File: src/rtl/button_irq_pkg.sv
// Shared constants for the pushbutton interrupt controller: register map,
// CONFIG bit positions and the debounce state encoding.
package button_irq_pkg;

  localparam logic [1:0] ADDR_DATA   = 2'd0;
  localparam logic [1:0] ADDR_MASK   = 2'd1;
  localparam logic [1:0] ADDR_EDGE   = 2'd2;
  localparam logic [1:0] ADDR_CONFIG = 2'd3;

  localparam int CFG_BOTH   = 0;
  localparam int CFG_IRQ_EN = 1;
  localparam int CFG_REPEAT = 2;

  typedef enum logic {
    IDLE  = 1'b0,
    COUNT = 1'b1
  } db_state_t;

endpackage

File: src/rtl/button_debouncer.sv
// One button: 2-flop synchroniser, debounce FSM and edge pulses.
//   state | meaning
//   IDLE  | synchronised level equals stable level, counter held at 0
//   COUNT | level differs from stable, counting consecutive differing cycles
module button_debouncer
  import button_irq_pkg::*;
#(
  parameter int DEBOUNCE_CYCLES = 1000000
) (
  input  logic clk,
  input  logic reset_n,
  input  logic button,
  output logic stable,
  output logic rise_pulse,
  output logic fall_pulse
);

  localparam int CW = $clog2(DEBOUNCE_CYCLES);

  logic          sync0;
  logic          sync1;
  logic [CW-1:0] cnt;
  db_state_t     state;

  always_ff @(posedge clk or negedge reset_n) begin
    if (!reset_n) begin
      sync0      <= 1'b0;
      sync1      <= 1'b0;
      stable     <= 1'b0;
      rise_pulse <= 1'b0;
      fall_pulse <= 1'b0;
      cnt        <= '0;
      state      <= IDLE;
    end else begin
      sync0      <= button;
      sync1      <= sync0;
      rise_pulse <= 1'b0;
      fall_pulse <= 1'b0;
      case (state)
        IDLE: begin
          // The first differing cycle already counts as one.
          if (sync1 != stable) begin
            cnt   <= CW'(1);
            state <= COUNT;
          end else begin
            cnt <= '0;
          end
        end
        COUNT: begin
          if (sync1 == stable) begin
            cnt   <= '0;
            state <= IDLE;
          end else if (cnt == CW'(DEBOUNCE_CYCLES - 1)) begin
            stable     <= sync1;
            rise_pulse <= sync1;
            fall_pulse <= ~sync1;
            cnt        <= '0;
            state      <= IDLE;
          end else begin
            cnt <= cnt + 1'b1;
          end
        end
        default: begin
          cnt   <= '0;
          state <= IDLE;
        end
      endcase
    end
  end

endmodule

File: src/rtl/button_irq_controller.sv
// Pushbutton controller slave: debounced levels, sticky edge capture, masked irq.
// Optional auto-repeat of held buttons when BUTTON_IRQ_AUTOREPEAT_EN is defined.
module button_irq_controller
  import button_irq_pkg::*;
#(
  parameter int NUM_BUTTONS     = 4,
  parameter int DEBOUNCE_CYCLES = 1000000,
  parameter int REPEAT_CYCLES   = 12500000
) (
  input  logic                   clk,
  input  logic                   reset_n,
  input  logic [NUM_BUTTONS-1:0] buttons,
  input  logic [1:0]             avs_address,
  input  logic                   avs_read,
  input  logic                   avs_write,
  input  logic [31:0]            avs_writedata,
  output logic [31:0]            avs_readdata,
  output logic                   irq
);

  localparam int NB = NUM_BUTTONS;

  logic [NB-1:0] stable_v;
  logic [NB-1:0] rise_v;
  logic [NB-1:0] fall_v;
  logic [NB-1:0] event_v;
  logic [NB-1:0] mask_r;
  logic [NB-1:0] edge_r;
  logic [NB-1:0] w1c;
  logic          cfg_both;
  logic          cfg_irq_en;
  logic [31:0]   rd_mux;
  logic          wr_mask;
  logic          wr_cfg;
  logic          unused_wdata;

  for (genvar gi = 0; gi < NB; gi++) begin : g_btn
    button_debouncer #(
      .DEBOUNCE_CYCLES(DEBOUNCE_CYCLES)
    ) u_db (
      .clk       (clk),
      .reset_n   (reset_n),
      .button    (buttons[gi]),
      .stable    (stable_v[gi]),
      .rise_pulse(rise_v[gi]),
      .fall_pulse(fall_v[gi])
    );
  end

`ifdef BUTTON_IRQ_AUTOREPEAT_EN
  localparam int RW = $clog2(REPEAT_CYCLES);

  logic          cfg_repeat;
  logic [NB-1:0] rep_v;

  // The repeat counter free-runs while held; the CONFIG bit only gates the event.
  for (genvar gi = 0; gi < NB; gi++) begin : g_rep
    logic [RW-1:0] rcnt;
    logic          rep_q;

    always_ff @(posedge clk or negedge reset_n) begin
      if (!reset_n) begin
        rcnt  <= '0;
        rep_q <= 1'b0;
      end else begin
        rep_q <= 1'b0;
        if (!stable_v[gi]) begin
          rcnt <= '0;
        end else if (rcnt == RW'(REPEAT_CYCLES - 1)) begin
          rcnt  <= '0;
          rep_q <= cfg_repeat;
        end else begin
          rcnt <= rcnt + 1'b1;
        end
      end
    end

    assign rep_v[gi] = rep_q;
  end
`else
  localparam int unused_repeat_cycles = REPEAT_CYCLES;
`endif

  always_comb begin
    event_v = rise_v | (cfg_both ? fall_v : '0);
`ifdef BUTTON_IRQ_AUTOREPEAT_EN
    event_v = event_v | rep_v;
`endif
  end

  assign wr_mask      = avs_write && (avs_address == ADDR_MASK);
  assign wr_cfg       = avs_write && (avs_address == ADDR_CONFIG);
  assign w1c          = (avs_write && (avs_address == ADDR_EDGE)) ? avs_writedata[NB-1:0] : '0;
  assign unused_wdata = ^avs_writedata;

  always_comb begin
    rd_mux = '0;
    case (avs_address)
      ADDR_DATA:   rd_mux[NB-1:0] = stable_v;
      ADDR_MASK:   rd_mux[NB-1:0] = mask_r;
      ADDR_EDGE:   rd_mux[NB-1:0] = edge_r;
      ADDR_CONFIG: begin
        rd_mux[CFG_BOTH]   = cfg_both;
        rd_mux[CFG_IRQ_EN] = cfg_irq_en;
`ifdef BUTTON_IRQ_AUTOREPEAT_EN
        rd_mux[CFG_REPEAT] = cfg_repeat;
`endif
      end
      default: rd_mux = '0;
    endcase
  end

  // Read data samples pre-write register values; a same-cycle event beats W1C.
  always_ff @(posedge clk or negedge reset_n) begin
    if (!reset_n) begin
      avs_readdata <= '0;
      mask_r       <= '0;
      edge_r       <= '0;
      cfg_both     <= 1'b0;
      cfg_irq_en   <= 1'b0;
`ifdef BUTTON_IRQ_AUTOREPEAT_EN
      cfg_repeat   <= 1'b0;
`endif
      irq          <= 1'b0;
    end else begin
      if (avs_read) avs_readdata <= rd_mux;
      if (wr_mask) mask_r <= avs_writedata[NB-1:0];
      edge_r <= (edge_r & ~w1c) | event_v;
      if (wr_cfg) begin
        cfg_both   <= avs_writedata[CFG_BOTH];
        cfg_irq_en <= avs_writedata[CFG_IRQ_EN];
`ifdef BUTTON_IRQ_AUTOREPEAT_EN
        cfg_repeat <= avs_writedata[CFG_REPEAT];
`endif
      end
      irq <= cfg_irq_en & (|(edge_r & mask_r));
    end
  end

endmodule
File: config.mk
export PLATFORM = ihp-sg13g2
export DESIGN_NAME = button_irq_controller
export DESIGN_NICKNAME = d
export VERILOG_FILES = /design/src/rtl/button_irq_pkg.sv /design/src/rtl/button_debouncer.sv /design/src/rtl/button_irq_controller.sv
export SDC_FILE = /design/constraint.sdc
export NUM_CORES = 1
export LEC_CHECK = 0
export ABC_AREA = 0
export BUFFER_PORTS_ARGS = -buffer_cell sg13g2_buf_2
export CAP_MARGIN = 5
export CELL_PAD_IN_SITES_DETAIL_PLACEMENT = 1
export CELL_PAD_IN_SITES_GLOBAL_PLACEMENT = 1
export CORE_AREA = 22 22 127 234
export CTS_BUF_LIST = sg13g2_buf_4 sg13g2_buf_8 sg13g2_buf_16
export CTS_CLUSTER_SIZE = 8
export DETAILED_ROUTE_END_ITERATION = 16
export DIE_AREA = 0 0 149 256
export HOLD_SLACK_MARGIN = 0.08
export PLACE_DENSITY = 0.88
export SLEW_MARGIN = 20
export SYNTH_ARGS = -nofsm -noshare
export SYNTH_HDL_FRONTEND = slang
export SYNTH_SLANG_ARGS = --single-unit
File: constraint.sdc
create_clock -name clk -period 2.5 [get_ports clk]
set_input_delay 0.125 -clock clk [delete_from_list [all_inputs] [get_ports clk]]
set_output_delay 0.125 -clock clk [all_outputs]
set_load 0.01 [all_outputs]
Word level (Yosys, flattened, before mapping)
Index checks and enable logic that the tools add are counted.
{"block": "totals", "inputBits": 42, "word_cells": 140, "output_inout_bits": 33, "regBits": 119}
{"block": "classes", "n_reduce_logical": 9, "addsub": 4, "eq_ne": 15, "bitwise_logic": 18, "muxes": 60}
{"op": "$mux 20", "count": 8}
{"op": "$pmux 20 s2", "count": 4}
{"op": "$add 20x1->20 const B", "count": 4}
{"op": "$eq 20x20->1 const B", "count": 4}
{"op": "$mux 1", "count": 40}
{"op": "$not 1->1", "count": 12}
{"op": "$reduce_and 3->1", "count": 4}
{"op": "$and 4x4->4", "count": 2}
{"op": "$mux 4", "count": 2}
{"op": "$or 4x4->4", "count": 2}
{"op": "$pmux 1 s2", "count": 4}
{"op": "$pmux 2 s4", "count": 1}
{"op": "$pmux 2 s3", "count": 1}
{"op": "$eq 1x1->1", "count": 4}
{"op": "$eq 2x2->1 const B", "count": 2}
{"op": "$ne 1x1->1", "count": 4}
{"op": "$not 4->4", "count": 1}
{"op": "$reduce_or 4->1", "count": 1}
{"op": "$logic_and 1x1->1", "count": 3}
{"op": "$eq 2x1->1 const B", "count": 1}
{"op": "$logic_not 2->1", "count": 1}
{"op": "$and 1x1->1", "count": 1}

Logic depth before layout (Yosys ltp)
Gate-level depths: netlist of run 1.
{"block": "depth", "word_depth": 6, "depth_mapped": 7, "depth_no_buf": 4}

Cells and area by module
Synthesis of run 1 repeated with hierarchy kept, for this count alone.
{"block": "hier_totals", "hier_cells": 599, "hier_area_um2": 10868.0}
{"module": "button_debouncer", "area_each_um2": 2327.9, "cells_per_inst": 125, "seq_area_each_um2": 1273.7, "instances": 4}
{"module": "button_irq_controller", "area_each_um2": 1556.5, "cells_per_inst": 99, "seq_area_each_um2": 734.8, "instances": 1}

Least setup slack after synthesis of run 1
Ideal clock, no wire load.
{"block": "synth_path", "kind": "reg-to-reg", "startpoint": "register g_btn[2].u_db.cnt[0]", "endpoint": "register g_btn[2].u_db.cnt[18]", "slack_ps": 1374, "setup_time_ps": 139, "n_path_buf": 1, "stages_incl_launch_ff": 6, "t_arrival_ps": 987, "path_cell_list": "dfrbpq_1 buf_8 nand4_1 nor4_2 mux2_1 nor4_1"}
{"block": "synth_between", "elab_chain_cells": 4, "word_cells_on_any_way": 5}
{"element": "start: declaration", "line_no": "button_debouncer.sv:22", "text": "logic [CW-1:0] cnt;"}
{"element": "start signal: assignment", "line_no": "button_debouncer.sv:60", "text": "cnt <= cnt + 1'b1;"}
{"element": "$add 20x1->20 / $eq 20x20->1 (equally long branches)", "line_no": "button_debouncer.sv:60, button_debouncer.sv:53"}
{"element": "$mux 20 *", "line_no": "button_debouncer.sv:53", "text": "end else if (cnt == CW'(DEBOUNCE_CYCLES - 1)) begin"}
{"element": "$mux 20 *", "line_no": "button_debouncer.sv:50", "text": "if (sync1 == stable) begin"}
{"element": "$pmux 20 s2 *", "line_no": "button_debouncer.sv:39", "text": "case (state)"}
Every way passes the cells marked *; elsewhere a longest branch is shown, timed or not.
A chain may end at the register's enable or synchronous reset.

Worst setup path after layout of run 1
{"block": "layout_path", "startpoint": "register g_btn[2].u_db.cnt[0]", "endpoint": "register g_btn[2].u_db.stable"}
{"block": "layout_between", "elab_chain_cells": 2}
{"element": "$eq 20x20->1", "line_no": "button_debouncer.sv:53"}
{"element": "$reduce_and 3->1 (no source line)"}
{"element": "end signal: assignment", "line_no": "button_debouncer.sv:54", "text": "stable <= sync1;"}
{"element": "end: declaration", "line_no": "button_debouncer.sv:13", "text": "output logic stable,"}
Every way passes these cells.

==> results of run 1 <==
-- cell families after synthesis --
logic type	count (synthesis)
AND/OR/NAND/NOR	253
AO/OA/AOI/OAI	68
other	1
XOR/XNOR	55
buffers and inverters	102
multiplexers	15
flip-flops	119
-- state kept, by name, indices dropped and copies added, names as in the netlist --
signal / flops
g_btn.u_db.cnt: 80
g_btn.u_db.sync0: 4
g_btn.u_db.sync1: 4
irq: 1
g_btn.u_db.fall_pulse: 4
g_btn.u_db.stable: 4
cfg_irq_en: 1
g_btn.u_db.rise_pulse: 4
cfg_both: 1
mask_r: 4
edge_r: 4
avs_readdata: 4
g_btn.u_db.state: 4
-- per-stage QoR --
stage	setup slack, ns	area (um^2)	utilization [%]	hold WS, ns
6_report	0.973	12600	58.0	0.167
5_1_grt	0.775	12600	58.0	0.172
4_1_cts	0.968	12600	58.0	0.162
3_5_place_dp	1.01	10800	49.8	0.186
3_3_place_gp	1.06	10800	49.8	0.185
2_1_floorplan	1.37	11000	-	0.157
-- worst max-delay path, delay by kind of cell (launching register included) --
| kind | cells | cell delay (ns) |
|---|---|---|
| muxes | 1 | 0.19 |
| and+or+nand+nor | 3 | 0.97 |
| DFF | 1 | 0.24 |
-- cells in the mapped netlist (3+ instances only) --
| master | instances | share of area (%) |
|---|---|---|
| or3_1 | 17 | 2.0 |
| nand3_1 | 21 | 1.8 |
| nand2_1 | 36 | 2.4 |
| inv_1 | 35 | 1.8 |
| nor4_2 | 6 | 1.2 |
| or2_1 | 6 | 0.51 |
| mux2_1 | 13 | 2.2 |
| a21oi_1 | 32 | 2.7 |
| nor3_1 | 27 | 2.3 |
| dfrbpq_1 | 119 | 54 |
| a22oi_1 | 4 | 0.40 |
| and4_1 | 14 | 1.9 |
| nor2b_1 | 4 | 0.34 |
| xor2_1 | 22 | 3.0 |
| nand3b_1 | 3 | 0.35 |
| and2_1 | 15 | 1.3 |
| nand4_1 | 25 | 2.5 |
| and3_1 | 5 | 0.59 |
| nor4_1 | 13 | 1.3 |
| nor2_1 | 54 | 3.6 |
| o21ai_1 | 29 | 2.4 |
| nand2b_1 | 4 | 0.34 |
| buf_1 | 53 | 3.6 |
| buf_2 | 11 | 0.93 |
| xnor2_1 | 33 | 4.4 |
-- final cells by class --
type	instances	area share [%]
inverter	35	1.51
timing repair buffer	65	5.01
tie	28	1.61
clock inverter	9	0.388
multi-input combinational	391	33.3
clock buffer	49	11.9
sequential	119	46.2
-- power by group through the flow --
stage,clock network (mW),logic [mW],registers (mW)
6_report,2.66,0.139,2.66
5_1_grt,2.78,0.155,2.66
4_1_cts,2.67,0.138,2.66
3_5_place_dp,0,0.119,2.68
3_3_place_gp,0,0.113,2.67
2_1_floorplan,0,0.0703,2.67
-- repair_timing --
| action | in CTS | in global routing |
|---|---|---|
| endpoints found under the hold margin | 19 | 0 |
| setup buffers | 0 | 0 |
| hold buffers | 14 | 0 |
-- worst min path at each step --
stage / end / startpoint / depth (start not counted)
after global routing: avs_readdata[2] / avs_address[1] / 4
after floorplan: g_btn[0].u_db.sync0 / buttons[0] / 0
after CTS: avs_readdata[2] / avs_address[1] / 4
final: avs_readdata[2] / avs_address[1] / 4
after global placement: g_btn[0].u_db.sync1 / g_btn[0].u_db.sync0 / 0
after detailed placement: g_btn[0].u_db.sync1 / g_btn[0].u_db.sync0 / 0
-- per-layer routing --
metal | wire (um) | GRT usage, % | vias up
Metal5 | 0 | 0 | -
Metal4 | 482 | 0.217 | 0
Metal3 | 7180 | 9.25 | 87
Metal2 | 12700 | 22.9 | 2147
Metal1 | - | - | 2302
==> impl_metrics.json, run 1 <==
{
  "startpoint": "g_btn[2].u_db.cnt[0]",
  "seq_area_frac_synth_pct": 54.1,
  "critPathCapture": "g_btn[2].u_db.stable",
  "cts.clk_slew.worst_paths_ns": 0.02,
  "grt_pass1_wl_um": 32900,
  "worstSetupStartpointType": "flop",
  "via_per_inst": 6.52,
  "leakagePower_nw": 584,
  "clock_path_buffers": 3,
  "ys_seq_elements": 119,
  "io_buffers": 18,
  "p_int_mw": 4.59,
  "reg2reg_from": "g_btn[2].u_db.cnt[0]",
  "cp-end-kind": "flop",
  "drt_iter0_markers": 277,
  "p_sw_mw": 0.868,
  "reg2regPathDepth": 4,
  "crit_chain": "nand4_1 -> nor2_2 -> nand4_1 -> mux2_1",
  "drt-total-wl_um": 20300,
  "max_slew_margin_pct": 80.2,
  "die_x_um": 149,
  "fin_tns_setup_ns": 0,
  "syn2layout_area_growth_pct": 17.1,
  "seq_power_share_pct": 48.7,
  "synthMuxAreaShare_pct": 2.90,
  "finalSetupViolations": 0,
  "cp.required_ns": 2.74,
  "overflow": 0,
  "diodes": 0,
  "status": "finished with violations",
  "clk_latency_ns": 0.36,
  "initial_core_util_pct": 49.5,
  "final_cell_mix": "dfrbpq_1, nor2_1, inv_1, nand2_1",
  "wire_per_inst_um": 29.2,
  "netlist-cell-type-count": 33,
  "dpl.cell_count": 624,
  "num-fill-cells": 1344,
  "hpwl_um": 14100,
  "r2r_slack_ns": 0.97,
  "synth_xor_area_share_pct": 7.41,
  "core.rowCount": 55,
  "peakVddDrop_uv": 3660,
  "fmax_ghz": 0.655,
  "synth-simple-area-share_pct": 22.8,
  "path_max_fanout": 8,
  "min_path_type": "in -> reg",
  "layout_commonest_cell": "dfrbpq_1",
  "ant_nets": 0,
  "fin_nets": 731,
  "clkPwrFrac_pct": 48.8,
  "grtUsageTotal_pct": 7.69,
  "htreeDepth": 5,
  "syn_avg_cell_area_um2": 17.6,
  "coreArea_mm2": 0.0218,
  "report.power.total_mw": 5.46,
  "multi_input_area_mm2": 0.00420,
  "cts_buffers": 49,
  "worstMarginPinSlew_ns": 0.498,
  "fp.dieH_um": 256,
  "synth_compound_area_share_pct": 5.93,
  "grt_pass1_vias": 4797,
  "cp_slowest_cell": "nand4_1",
  "slew_viol_final": 0,
  "period_share_pct": 61.1,
  "ios": 75,
  "cts.sinks": 119,
  "final_cells": 696,
  "critPathMaxStageDelay_ns": 0.46,
  "tap_cells": 0,
  "vias": 4536,
  "max_cap_violations": 0,
  "antenna_found_initial": 0,
  "violations": "max-fanout violations",
  "synth-warning-count": 1,
  "hold_violations": 0,
  "synth_comb_area_leader": "simple AND/OR/NAND/NOR gates",
  "cts-resized-gates": 0,
  "drc_errors": 0,
  "p_per_area_mw_per_mm2": 433,
  "worstSetupPathType": "reg -> reg",
  "finClkSkew_ns": 0.00687,
  "synth_cells": 613,
  "grt_max_degree": 17,
  "drive_above_1_share_pct": 10.9,
  "regArea_mm2": 0.00583,
  "cts-root-buf": "buf_8",
  "drtPass1Iterations": 4,
  "min_period_ns": 1.53,
  "crit_arrival_ns": 1.77,
  "grt_setup_unrepaired": "false",
  "dieArea_mm2": 0.0381,
  "cpMostUsedCell": "nand4_1",
  "rr_endpoint": "g_btn[2].u_db.stable",
  "syn-cell-area_mm2": 0.0108,
  "drv_fanout": 1,
  "synth_ff_type": "dfrbpq_1",
  "gp_congestion": 0.524,
  "tritoncts": "done",
  "p_sw_share_pct": 15.9,
  "power_frac_comb_pct": 2.6
}
No activity file was read; power rests on OpenSTA's default activity.
==> run 2, diff against run 1 <==
CORE_AREA = 22 22 135 250   (was 22 22 127 234)
DIE_AREA = 0 0 157 272   (was 0 0 149 256)
PLACE_DENSITY = 0.81   (was 0.88)
clock period = 1.29 ns   (was 2.5 ns; I/O delays follow)
==> impl_metrics.json, run 2 (synthesis gave the netlist of run 1 again) <==
{
  "status": "finished with violations",
  "violations": "max-fanout violations",
  "io_buffers": 18,
  "finish.utilization_pct": 50.8,
  "ios": 75,
  "wl_metal2_um": 12800,
  "clk_latency_ns": 0.38,
  "drc_errors": 0,
  "report.power.total_mw": 10.6,
  "finClkSkew_ns": 0.0184,
  "via_per_inst": 6.28,
  "grt_pass1_vias": 4741,
  "worstMarginPinSlew_ns": 0.371,
  "overflow": 0,
  "antenna_found_initial": 0,
  "largest_reg_flops": 80,
  "tap_cells": 0,
  "final_cell_mix": "dfrbpq_1, nor2_1, buf_1, inv_1, nand2_1",
  "fmax_ghz": 0.800,
  "wl_metal3_um": 7380,
  "cp-end-kind": "flop",
  "drv_fanout": 1,
  "clock_path_buffers": 3,
  "fin_nets": 767,
  "htreeDepth": 5,
  "drive_above_1_share_pct": 13.5,
  "layout_commonest_cell": "dfrbpq_1",
  "min_period_ns": 1.25,
  "diodes": 0,
  "largest_register": "g_btn.u_db.cnt",
  "dieArea_mm2": 0.0427,
  "max_cap_violations": 0,
  "syn2layout_area_growth_pct": 20.7,
  "period_share_pct": 96.9,
  "worstSetupPathType": "in -> reg",
  "grtUsageTotal_pct": 6.58,
  "grt_max_degree": 17,
  "path_max_fanout": 4,
  "peakVddDrop_uv": 8280,
  "max_slew_margin_pct": 85.2,
  "fp.dieH_um": 272,
  "wire_per_inst_um": 28.0,
  "coreArea_mm2": 0.0256,
  "vias": 4599,
  "drt-total-wl_um": 20500,
  "grt_pass1_wl_um": 31900,
  "drt_iter0_markers": 249,
  "hpwl_um": 12800,
  "die_x_um": 157,
  "initial_core_util_pct": 42.1,
  "num-fill-cells": 1647,
  "hold_violations": 0,
  "leakagePower_nw": 794,
  "core.rowCount": 60,
  "dr_wl_metal4_um": 283,
  "gp_congestion": 0.490,
  "cts_buffers": 49,
  "cts-root-buf": "buf_8",
  "slew_viol_final": 0,
  "drtPass1Iterations": 4,
  "worstSetupStartpointType": "primary input",
  "ant_nets": 0,
  "cp.required_ns": 1.54,
  "p_per_area_mw_per_mm2": 817,
  "tritoncts": "done",
  "cts.clk_slew.worst_paths_ns": 0.03,
  "crit_arrival_ns": 1.50,
  "finalSetupViolations": 0,
  "min_path_type": "in -> reg",
  "cts.sinks": 119
}
[run 2: cell count changes in the layout (fill, tap and decap cells not counted), moves of 2 or more]
cell and delta:
dlygate4sd3_1 +4, buf_4 +4, nor4_1 -2, buf_2 +15
buf_1 +13, nor4_2 +2
[run 2: path summary, 6_finish.rpt]
check	from	endpoint	slack, ns	cells past startpoint
max in group asynchronous	reset_n	g_btn[3].u_db.cnt[2]	0.52	4
hold / removal	avs_address[1]	avs_readdata[0]	0.12	3
hold reg to reg	g_btn[3].u_db.sync0	g_btn[3].u_db.sync1	0.19	0
setup / recovery	avs_write	mask_r[3]	0.04	6
min in group asynchronous	reset_n	g_btn[1].u_db.cnt[12]	0.32	2
setup reg to reg	g_btn[0].u_db.cnt[1]	g_btn[0].u_db.cnt[13]	0.05	5
[run 2: per-layer routing]
| layer | share of wire, % | up-vias | global-route usage [%] |
|---|---|---|---|
| Metal1 | - | 2368 | - |
| Metal2 | 63 | 2163 | 19.3 |
| Metal3 | 36 | 68 | 8.33 |
| Metal4 | 1.4 | 0 | 0 |
| Metal5 | 0 | - | 0 |
[run 2: through the flow]
stage                     instances  worst slack (ns)  setup TNS [ns]  area, um^2  hold slack (ns)
after floorplan                 640             0.164               0       11000           0.0967
after global placement          651             0.121               0       11100            0.156
after detailed placement        651            0.0772               0       11100            0.156
after CTS                       726           0.00182               0       12900           0.0863
after global routing            732           -0.0523          -0.217       13000           0.0831
final                           732            0.0402               0       13000            0.118
[run 2: critical path: stages]
cell and delay, ns:
dlygate4sd3_1 0.35, buf_2 0.09, inv_1 0.04, nor3_1 0.30, dlygate4sd3_1 0.49, mux2_1 0.16
[run 2: cell type report]
type | instances | area, um^2 | share of cell area (%)
multi-input combinational | 391 | 4230 | 32.6
clock buffer | 49 | 1500 | 11.6
inverter | 35 | 191 | 1.47
clock inverter | 9 | 49.0 | 0.377
tie | 28 | 203 | 1.56
timing repair buffer | 101 | 985 | 7.58
sequential | 119 | 5830 | 44.9
[run 2: power by group]
part / internal (mW) / total, mW / switching, mW
registers: 5.10 / 5.15 / 0.0513
clock network: 3.69 / 5.15 / 1.46
logic: 0.137 / 0.314 / 0.177
[run 2: timing repair]
item | in CTS | in global routing
endpoints found under the setup margin | 0 | 19
gates resized for setup | 0 | 8
hold buffers | 17 | 1
setup buffers | 0 | 5
endpoints found under the hold margin | 20 | 1
==> run 3, diff against run 2 <==
REMOVE_ABC_BUFFERS = 1   (was default)
clock period = 1.1 ns   (was 1.29 ns; I/O delays follow)
==> impl_metrics.json, run 3 (synthesis gave the netlist of run 1 again) <==
{
  "fp.dieH_um": 272,
  "drive_above_1_share_pct": 23.0,
  "drtPass1Iterations": 6,
  "via_per_inst": 6.23,
  "tap_cells": 0,
  "status": "finished with violations",
  "finish.utilization_pct": 55.3,
  "report.power.total_mw": 12.5,
  "cts.sinks": 119,
  "hold_violations": 0,
  "path_max_fanout": 6,
  "final_cell_mix": "buf_1, dfrbpq_1, buf_2, nor2_1, inv_1",
  "grt_pass1_vias": 5178,
  "ant_nets": 0,
  "io_buffers": 18,
  "finClkSkew_ns": 0.0230,
  "fmax_ghz": 0.838,
  "diodes": 0,
  "ios": 75,
  "initial_core_util_pct": 42.1,
  "leakagePower_nw": 725,
  "dieArea_mm2": 0.0427,
  "tritoncts": "done",
  "drt-total-wl_um": 25300,
  "worstSetupPathType": "reg -> reg",
  "cts.clk_slew.worst_paths_ns": 0.03,
  "dr_wl_metal4_um": 1160,
  "final_area_mm2": 0.0141,
  "die_x_um": 157,
  "cp-end-kind": "flop",
  "max_slew_margin_pct": 90.0,
  "clk_latency_ns": 0.37,
  "finalSetupViolations": 19,
  "clock_path_buffers": 3,
  "drv_fanout": 1,
  "hold_slack_ns": 0.110,
  "antenna_found_initial": 0,
  "grt_setup_unrepaired": "true",
  "largest_reg_flops": 80,
  "place_ws_ns": -0.0541,
  "worstSetupStartpointType": "flop",
  "grt_pass1_wl_um": 36200,
  "vias": 5172,
  "p_per_area_mw_per_mm2": 881,
  "cts_buffers": 49,
  "htreeDepth": 5,
  "min_path_type": "in -> reg",
  "gp_congestion": 0.488,
  "worstMarginPinSlew_ns": 0.250,
  "crit_arrival_ns": 1.41,
  "wire_per_inst_um": 30.5,
  "cp.required_ns": 1.32,
  "reg2regPathDepth": 6,
  "post_dp_cell_area_mm2": 0.0116,
  "max_cap_violations": 0,
  "slew_viol_final": 0,
  "violations": "max-fanout violations, negative setup slack",
  "overflow": 0,
  "wl_metal2_um": 16000,
  "period_share_pct": 109,
  "fin_nets": 865,
  "hpwl_um": 14000,
  "core.rowCount": 60,
  "largest_register": "g_btn.u_db.cnt",
  "coreArea_mm2": 0.0256,
  "drt_iter0_markers": 303,
  "grt_max_degree": 17,
  "fin_ws_ns": -0.0940,
  "layout_commonest_cell": "buf_1",
  "grtUsageTotal_pct": 7.56,
  "peakVddDrop_uv": 13300,
  "hold-path-cell-count": 4,
  "syn2layout_area_growth_pct": 31.4,
  "wl_metal3_um": 8170,
  "drc_errors": 0,
  "min_period_ns": 1.19,
  "cts-root-buf": "buf_8"
}
run 3: critical path, cell delays in order, from the launching register on:
cell and delay [ns]:
dfrbpq_1 0.18, nand4_1 0.15, buf_2 0.14, buf_8 0.09, or3_1 0.17, o21ai_1 0.17
a221oi_1 0.14
run 3: final timing paths:
path	slack, ns	endpoint	start
setup / recovery	-0.09	g_btn[1].u_db.cnt[16]	g_btn[1].u_db.cnt[7]
hold / removal	0.11	mask_r[3]	avs_address[1]
setup reg to reg	-0.09	g_btn[1].u_db.cnt[16]	g_btn[1].u_db.cnt[7]
hold reg to reg	0.19	g_btn[0].u_db.sync1	g_btn[0].u_db.sync0
max in group asynchronous	0.33	g_btn[2].u_db.cnt[2]	reset_n
min in group asynchronous	0.40	g_btn[3].u_db.stable	reset_n
run 3: final cells by class:
cell class / instances / area (um^2)
clock buffer: 49 / 1500
clock inverter: 9 / 49.0
fill: 1629 / 11400
inverter: 35 / 192
multi-input combinational: 391 / 4500
sequential: 119 / 5860
tie: 28 / 203
timing repair buffer: 199 / 1840
run 3: power by group:
part	total [mW]	internal (mW)	switching, mW
Clock	6.05	4.33	1.72
Combinational	0.374	0.151	0.223
Sequential	6.04	5.98	0.0605
run 3: through the flow:
stage                     instances  TNS, ns
after global routing            830    -2.69
after global placement          716  -0.0365
after detailed placement        716   -0.234
after CTS                       799  -0.0126
final                           830   -0.609
after floorplan                 573    -4.08
run 3: what timing repair did:
action | in CTS | in global routing
hold buffers | 15 | 0
pin swaps | 13 | 61
gates resized for setup | 20 | 90
hold endpoints to repair | 25 | 0
endpoints found under the setup margin | 27 | 63
setup buffers | 10 | 33
run 3: routing by layer:
layer	up-vias	GRT usage, %	part of all wire [%]
Metal5	-	0	0
Metal4	0	0.140	4.6
Metal3	135	9.01	32
Metal2	2469	22.7	63
Metal1	2568	-	-
